**src/rtl/traffic_light_phase_controller.sv**
```systemverilog
// ---------------------------------------------------------------------------
// traffic_light_phase_controller
//
// Two-direction (north-south / east-west) signal controller that cycles
//   AR_NS -> NS_G -> NS_Y -> AR_EW -> EW_G -> EW_Y -> AR_NS
// with a per-state down-counting timer. Each state lasts its length in
// en=1 cycles; en=0 freezes state and timer.
//
// Optional feature, enabled by defining the macro PED_REQUEST_EN:
//   pedestrian request input (ped_req) and walk lamp output (walk). A request
//   is latched and serviced by stretching the next all-red phase to
//   WALK_CYCLES with walk=1. With the macro undefined the ports, the pending
//   flag and the walk logic do not exist.
//
// Lamps and walk are registered Moore outputs. phase is the raw state code.
// ---------------------------------------------------------------------------
module traffic_light_phase_controller #(
  parameter int GREEN_CYCLES  = 8,
  parameter int YELLOW_CYCLES = 3,
  parameter int ALLRED_CYCLES = 1,
  parameter int WALK_CYCLES   = 6,
  parameter int CNT_W         = 8
) (
  input  logic       clk,
  input  logic       reset,
  input  logic       en,
  output logic       ns_red,
  output logic       ns_yellow,
  output logic       ns_green,
  output logic       ew_red,
  output logic       ew_yellow,
  output logic       ew_green,
  output logic [2:0] phase
`ifdef PED_REQUEST_EN
  ,
  input  logic       ped_req,
  output logic       walk
`endif
);

  // Codes 6 and 7 are unused and recover to AR_NS.
  typedef enum logic [2:0] {
    AR_NS = 3'd0,
    NS_G  = 3'd1,
    NS_Y  = 3'd2,
    AR_EW = 3'd3,
    EW_G  = 3'd4,
    EW_Y  = 3'd5
  } state_t;

  // Lamp vector order: {ns_red, ns_yellow, ns_green, ew_red, ew_yellow, ew_green}
  typedef logic [5:0] lamps_t;

  localparam lamps_t LAMPS_ALL_RED = 6'b100_100;

  // Timer load values are (length - 1) so that timer==0 marks the last cycle.
  localparam logic [CNT_W-1:0] GREEN_LOAD  = CNT_W'(GREEN_CYCLES - 1);
  localparam logic [CNT_W-1:0] YELLOW_LOAD = CNT_W'(YELLOW_CYCLES - 1);
  localparam logic [CNT_W-1:0] ALLRED_LOAD = CNT_W'(ALLRED_CYCLES - 1);
`ifdef PED_REQUEST_EN
  localparam logic [CNT_W-1:0] WALK_LOAD   = CNT_W'(WALK_CYCLES - 1);
`endif

  // Successor in the fixed phase ring; unused codes fall back to AR_NS.
  function automatic state_t succ_of(input state_t s);
    case (s)
      AR_NS:   succ_of = NS_G;
      NS_G:    succ_of = NS_Y;
      NS_Y:    succ_of = AR_EW;
      AR_EW:   succ_of = EW_G;
      EW_G:    succ_of = EW_Y;
      default: succ_of = AR_NS;
    endcase
  endfunction

  // Timer value loaded on entry to a state (non-walk length).
  function automatic logic [CNT_W-1:0] load_of(input state_t s);
    case (s)
      NS_G, EW_G: load_of = GREEN_LOAD;
      NS_Y, EW_Y: load_of = YELLOW_LOAD;
      default:    load_of = ALLRED_LOAD;
    endcase
  endfunction

  // Moore lamp decode; only one direction can ever be non-red.
  function automatic lamps_t lamps_of(input state_t s);
    case (s)
      NS_G:    lamps_of = 6'b001_100;
      NS_Y:    lamps_of = 6'b010_100;
      EW_G:    lamps_of = 6'b100_001;
      EW_Y:    lamps_of = 6'b100_010;
      default: lamps_of = LAMPS_ALL_RED;
    endcase
  endfunction

  function automatic logic is_all_red(input state_t s);
    is_all_red = (s == AR_NS) || (s == AR_EW);
  endfunction

  state_t           state;
  state_t           state_next;
  logic [CNT_W-1:0] timer;
  logic [CNT_W-1:0] timer_next;
  logic             enter;
  lamps_t           lamps;

`ifdef PED_REQUEST_EN
  logic pending;
  logic pending_next;
  logic walk_next;
  logic req_now;
  logic walk_entry;
`endif

  // Next-state and timer computation, including walk-phase stretching.
  always_comb begin
    // NOTE: every always_comb output gets a default first so no path leaves it unassigned (no latch).
    state_next = state;
    timer_next = timer;
    enter      = 1'b0;

    if (state > EW_Y) begin
      // Unused code: recover regardless of en.
      state_next = AR_NS;
      enter      = 1'b1;
    end else if (en) begin
      if (timer == '0) begin
        state_next = succ_of(state);
        enter      = 1'b1;
      end else begin
        timer_next = timer - CNT_W'(1);
      end
    end

    if (enter) begin
      timer_next = load_of(state_next);
    end

`ifdef PED_REQUEST_EN
    // A request arriving on the entry edge itself is serviced by this entry.
    req_now      = pending | ped_req;
    walk_entry   = enter && is_all_red(state_next) && req_now;
    pending_next = walk_entry ? 1'b0 : req_now;
    walk_next    = enter ? walk_entry : walk;
    if (walk_entry) begin
      timer_next = WALK_LOAD;
    end
`endif
  end

  // State, timer and registered outputs; reset discards any remaining time.
  always_ff @(posedge clk or posedge reset) begin
    if (reset) begin
      // NOTE: all state, including the registered outputs, is reset asynchronously so the lamps go red without a clock.
      state <= AR_NS;
      timer <= ALLRED_LOAD;
      lamps <= LAMPS_ALL_RED;
`ifdef PED_REQUEST_EN
      pending <= 1'b0;
      walk    <= 1'b0;
`endif
    end else begin
      // NOTE: non-blocking assignments keep every register sampling pre-edge values.
      state <= state_next;
      timer <= timer_next;
      lamps <= lamps_of(state_next);
`ifdef PED_REQUEST_EN
      pending <= pending_next;
      walk    <= walk_next;
`endif
    end
  end

  assign {ns_red, ns_yellow, ns_green, ew_red, ew_yellow, ew_green} = lamps;
  assign phase = state;

endmodule

```
**config.mk**
```make
export PLATFORM = ihp-sg13g2
export DESIGN_NAME = traffic_light_phase_controller
export DESIGN_NICKNAME = d
export VERILOG_FILES = /design/src/rtl/traffic_light_phase_controller.sv
export SDC_FILE = /design/constraint.sdc
export NUM_CORES = 1
export LEC_CHECK = 0
export BUFFER_PORTS_ARGS = -buffer_cell sg13g2_buf_1
export CORE_AREA = 25 25 88 91
export CTS_CLUSTER_DIAMETER = 50
export DETAILED_ROUTE_END_ITERATION = 8
export DIE_AREA = 0 0 113 116
export GPL_TIMING_DRIVEN = 0
export PLACE_DENSITY = 0.56
export RECOVER_POWER = 100
export SYNTH_ARGS = -nofsm -noshare
export SYNTH_HDL_FRONTEND = slang
export SYNTH_SLANG_ARGS = --single-unit
```
**constraint.sdc**
```tcl
create_clock -name clk -period 1.2 [get_ports clk]
set_clock_uncertainty 0.15 [all_clocks]
set_input_delay 0.24 -clock clk [delete_from_list [all_inputs] [get_ports clk]]
set_output_delay 0.24 -clock clk [all_outputs]
set_load 0.005 [all_outputs]
```
==> flow_metrics.tcl, run 1 <==
set metrics [dict create \
    clkSlewWorstSetupHoldPaths_ns 0.06 \
    die_w_um 113 \
    startpoint_type "register" \
    io_buffer_count 11 \
    synthToLayoutAreaGrowth_pct 16.74 \
    ctsHtreeMaxLevel 2 \
    max_cap_viol_count 0 \
    peakVddDrop_v 0.004775 \
    drt_iter0_drc 54 \
    finalWirelength_um 2637 \
    post-route-min-period_ns 1.146 \
    cts_num_sinks 17 \
    top_usage_layer "Metal2" \
    cts_root_buffer "buf_2" \
    layout.cells.non_filler 129 \
    ant_nets 0 \
    gp_congestion 0.5045 \
    slowest_stage "mux2_1" \
    grt_start_max_net_pins 9 \
    fmax_mhz 872.4 \
    core_area_um2 4010 \
    yosys_warnings 1 \
    routed_via_density 5.806 \
    clock_path_buffers 2 \
    cp.arrival_ns 1.08 \
    nNetsFinal 131 \
    syn_nets 98 \
    initial_core_util_pct 39.46 \
    power_leakage_nw 140.2 \
    dp_cells 110 \
    synth-seq-cells 17 \
    critPathTopFamily "simple AND/OR/NAND/NOR gates" \
    power.density_nw_per_um2 1003 \
    die-area_um2 13110 \
    place_ws_ns -0.02337 \
    end_kind "register" \
    antenna_found_initial 0 \
    ioPinCount 12 \
    grtUsagemetal3_pct 4.535 \
    fin_crit_sh_pct 95.53 \
    hold_buffers 0 \
    grt_use_metal4_pct 0.1055 \
    avgSynthCellArea_um2 16.65 \
    crit_buf_inv 0 \
    wire_per_inst_um 20.44 \
    setup_violations 0 \
    nWellTaps 0 \
    synth_ff_type "dfrbpq_1" \
    cts_buffers 5 \
    row_count 17 \
    slew_headroom_pct 90.71 \
    layout_setup_ws_ns 0.05369 \
    grt_pass1_vias 697 \
    drv_slew 0 \
    final_layout_size_suffix_gt1_share_pct 17.05 \
    clk_latency_ns 0.19 \
    tightest_slew_ns 0.2329 \
    drc 0 \
    setup.worst_path.class "reg2reg" \
    grt_util_all_layers_pct 3.014 \
    rsz0062_at_grt "yes" \
    cp_cell_sequence "nor3_2, nand2_1, nor4_1, mux2_1" \
    synth.distinct_cells 25 \
    num_vias 749 \
    syn_area_um2 1582 \
    status "finished, final reports clean" \
    fin_setup_tns_ns 0 \
    antenna_cells 0 \
    overflow 0 \
    finalInstanceArea_um2 1847 \
    cp_data_required_time_ns 1.14 \
    cp_max_fo 5 \
    cts_tree "done" \
    die_h_um 116 \
    hold_path.class "in2async" \
    max_stage_delay_ns 0.21 \
    placed_area_um2 1691 \
    synth-seq-area-share_pct 52.64 \
    postSynthCellCount 95 \
    hpwl_um 1901 \
    nFillCells 250 \
    drt_first_pass_iters 3 \
    grtUsagemetal2_pct 7.736 \
    finalHoldViolCount 0 \
    grt_pass1_wl_um 4226 \
    drv_fanout 0 \
]
-- area by class of cell --
cell class | instances | area, um^2 | area share (%)
buffer | 3 | 30.84 | 1.670
clock buffer | 5 | 45.36 | 2.456
clock inverter | 3 | 16.33 | 0.8841
inverter | 8 | 47.17 | 2.554
multi-input combinational | 67 | 673.1 | 36.44
sequential | 17 | 843.7 | 45.68
timing repair buffer | 26 | 190.5 | 10.31
-- where the power goes --
| part | switching (mW) | internal (mW) | total, mW |
|---|---|---|---|
| clock network | 0.129 | 0.0902 | 0.219 |
| logic | 0.269 | 0.220 | 0.489 |
| registers | 0.111 | 1.03 | 1.14 |
-- final timing paths --
check / cells past startpoint / slack (ns) / endpoint / startpoint
hold / removal: 2 / 0.13 / timer[7] / reset
setup reg to reg: 4 / 0.05 / phase[2] / timer[7]
max in group asynchronous: 3 / 0.47 / lamps[1] / reset
hold reg to reg: 2 / 0.14 / timer[7] / timer[7]
setup / recovery: 4 / 0.05 / phase[2] / timer[7]
min in group clk: 2 / 0.14 / timer[7] / timer[7]
-- synthesized netlist by cell type, types with 2 or more instances --
| library cell | instances | area share [%] |
|---|---|---|
| nor2b_1 | 3 | 1.7 |
| nand2b_1 | 3 | 1.7 |
| nor4_1 | 3 | 2.1 |
| nor3_2 | 3 | 3.1 |
| nand4_1 | 2 | 1.4 |
| nand2_1 | 11 | 5.0 |
| dfrbpq_1 | 17 | 53 |
| nor3_1 | 4 | 2.3 |
| xnor2_1 | 5 | 4.6 |
| o21ai_1 | 4 | 2.3 |
| a21oi_1 | 6 | 3.4 |
| inv_1 | 7 | 2.4 |
| nor2_1 | 13 | 6.0 |
| a22oi_1 | 3 | 2.1 |
-- registers in the layout (all words and copies together), names as in the netlist --
signal,count
lamps,6
phase,3
timer,8
-- layer usage --
metal / share of wire [%] / wire, um
Metal3: 41 / 1083
Metal4: 2.7 / 71
Metal2: 56 / 1482
Metal5: 0 / 0
-- repair_timing --
item / 4_1_cts / 5_1_grt
gates resized for setup: 0 / 8
endpoints found under the setup margin: 0 / 9
setup buffers: 0 / 11
-- placed cells by master, fill, tap and decap left out --
cell type	count
inv_1	9
nand2b_2	1
nor2b_1	3
nor3_1	4
dfrbpq_1	11
xnor2_1	5
buf_1	26
nand3_1	1
a22oi_1	3
nor3_2	3
inv_2	2
nor4_2	1
buf_2	7
o21ai_1	4
and3_1	1
nand4_1	2
or3_1	1
mux2_2	1
buf_4	1
nor2_1	13
mux2_1	1
nand2b_1	3
dfrbpq_2	6
nor4_1	3
nand2_1	11
a21oi_1	6
-- per-stage QoR --
| step | hold slack (ns) | power (mW) | utilization (%) |
|---|---|---|---|
| floorplan | 0.1176 | 1.440 | - |
| global placement | 0.1328 | 1.566 | 41.45 |
| detailed placement | 0.1381 | 1.576 | 42.17 |
| CTS | 0.1204 | 1.798 | 43.71 |
| global route | 0.1183 | 1.966 | 46.06 |
| finish | 0.1265 | 1.853 | 46.06 |
-- cell families (layout without fill, tap and decap cells) --
family | count (synthesis) | in the layout | share of synthesized area, %
DFF | 17 | 17 | 52.64
muxes | 2 | 2 | 2.408
buffers and inverters | 11 | 45 | 4.817
AOI/OAI and AO/OA | 13 | 13 | 7.792
and+or+nand+nor | 47 | 47 | 27.75
xor gates and xnor gates | 5 | 5 | 4.587
(Power assumes the default switching activity.)
==> inputs of run 2 (changes only) <==
--- a/config.mk
+++ b/config.mk
@@ -11,7 +11,7 @@
 export DETAILED_ROUTE_END_ITERATION = 8
 export DIE_AREA = 0 0 113 116
 export GPL_TIMING_DRIVEN = 0
-export PLACE_DENSITY = 0.56
+export PLACE_DENSITY = 0.7
 export RECOVER_POWER = 100
 export SYNTH_ARGS = -nofsm -noshare
 export SYNTH_HDL_FRONTEND = slang
==> run 2 against run 1 <==
  * Cell area is 2.7% lower
  * Total power is 1.4% lower
  * Setup slack improved by 0.024 ns
  * Sequential power about the same
  * Via count fell by 6.0%
==> flow_metrics.tcl, run 2 (synthesis results as in run 1) <==
set metrics [dict create \
    nNetsFinal 123 \
    die_h_um 116 \
    drt_first_pass_iters 3 \
    synthToLayoutAreaGrowth_pct 13.65 \
    finalWirelength_um 2603 \
    setup_violations 0 \
    power.density_nw_per_um2 1016 \
    drc 0 \
    nFillCells 251 \
    p_switching_mw 0.5042 \
    antenna_found_initial 0 \
    layout.cells.non_filler 121 \
    p_int_mw 1.323 \
    wire_per_inst_um 21.51 \
    seq_power_share_pct 62.7 \
    die-area_um2 13110 \
    largest-register "timer" \
    largest_reg_flops 8 \
    ant_nets 0 \
    status "finished, final reports clean" \
    row_count 17 \
    rsz0062_at_grt "no" \
    overflow 0 \
    tightest_slew_ns 0.2192 \
    gp_congestion 0.4970 \
    hold_path.class "in2async" \
    cp.arrival_ns 1.04 \
    clk_latency_ns 0.19 \
    peakVddDrop_v 0.005196 \
    slew_headroom_pct 91.26 \
    nWellTaps 0 \
    mostFrequentLayoutCells "19 x buf_1, 13 x nor2_1, 11 x nand2_1, 11 x dfrbpq_1, 9 x inv_1" \
    rr_worst_depth 6 \
    p_comb_share_pct 25.3 \
    die_w_um 113 \
    final_layout_size_suffix_gt1_share_pct 18.18 \
    drv_slew 0 \
    core_area_um2 4010 \
    num_vias 704 \
    grt_pass1_vias 712 \
    dp_cells 110 \
    multi_input_area_um2 684.0 \
    p_clk_share_pct 11.9 \
    cp_max_fo 8 \
    routed_via_density 5.818 \
    setup.worst_path.class "reg2reg" \
    grt_start_max_net_pins 9 \
    drt_iter0_drc 50 \
    hpwl_um 1947 \
    cts_root_buffer "buf_2" \
    power_mw 1.827 \
    cts_tree "done" \
    grt_util_all_layers_pct 2.951 \
    fmax_mhz 890.9 \
    end_kind "register" \
    fin_crit_sh_pct 93.54 \
    ctsHtreeMaxLevel 2 \
    cts_num_sinks 17 \
    sw_frac_of_total_pct 27.59 \
    finalHoldViolCount 0 \
    antenna_cells 0 \
    ioPinCount 12 \
    startpoint_type "register" \
    post-route-min-period_ns 1.122 \
    layout_commonest_cell "buf_1" \
    max_cap_viol_count 0 \
    cp_data_required_time_ns 1.12 \
    clkSlewWorstSetupHoldPaths_ns 0.06 \
    clock_path_buffers 2 \
    seqCellArea_um2 843.7 \
    drv_fanout 0 \
    initial_core_util_pct 39.46 \
    grt_pass1_wl_um 4204 \
    io_buffer_count 11 \
    power_leakage_nw 144.5 \
    cts_buffers 5 \
]
## run 2: power groups by stage
stage               logic (mW)  clock network (mW)  registers, mW
floorplan                0.319                   0           1.12
global placement         0.418                   0           1.14
detailed placement       0.431                   0           1.15
CTS                      0.440               0.225           1.13
global route             0.531               0.248           1.16
finish                   0.463               0.218           1.15
## run 2: worst paths after layout
check	start	to	slack, ns
worst min register to register	timer[7]	timer[7]	0.15
worst max register to register	phase[1]	timer[1]	0.08
worst max-delay path	phase[1]	timer[1]	0.08
max in group asynchronous	reset	lamps[4]	0.21
worst min-delay path	reset	phase[0]	0.14
min in group clk	en	timer[0]	0.14
## run 2: worst max-delay path, stage by stage, from the launching register on
cell      delay (ns)
dfrbpq_1        0.20
buf_2           0.09
buf_1           0.16
nor2b_1         0.20
nand3_1         0.11
nand2_1         0.05
a22oi_1         0.05
## run 2: what timing repair did
action | 4_1_cts | 5_1_grt
gates cloned | 0 | 0
resized for setup | 0 | 8
hold buffers | 0 | 0
setup buffers | 0 | 3
pin swaps | 1 | 6
setup endpoints to repair | 2 | 10
## run 2: layout make-up
class                   count  area share [%]
flip-flops and latches     17           46.92
multi-input cells          67           38.04
repair buffers             18           7.265
inverters                   8           2.624
clock buffers               5           2.523
plain buffers               3           1.715
clock inverters             3          0.9082
## run 2: metrics by stage
step / setup WS, ns / utilization (%) / hold slack, ns / cell area (um^2) / setup TNS, ns
floorplan: 0.1600 / - / 0.1176 / 1582 / 0
global placement: 0.01199 / 41.45 / 0.1329 / 1662 / 0
detailed placement: -0.006104 / 42.17 / 0.1396 / 1691 / -0.04089
CTS: 0.002913 / 43.71 / 0.1326 / 1753 / 0
global route: 0.003409 / 44.84 / 0.1382 / 1798 / 0
finish: 0.07754 / 44.84 / 0.1388 / 1798 / 0
## run 2: per-layer routing
metal   GRT usage [%]  up-vias  routed length (um)
Metal4              0        0                  34
Metal5              0        -                   0
Metal2          7.349      316                1403
Metal1              -      381                   -
Metal3          4.703        7                1165
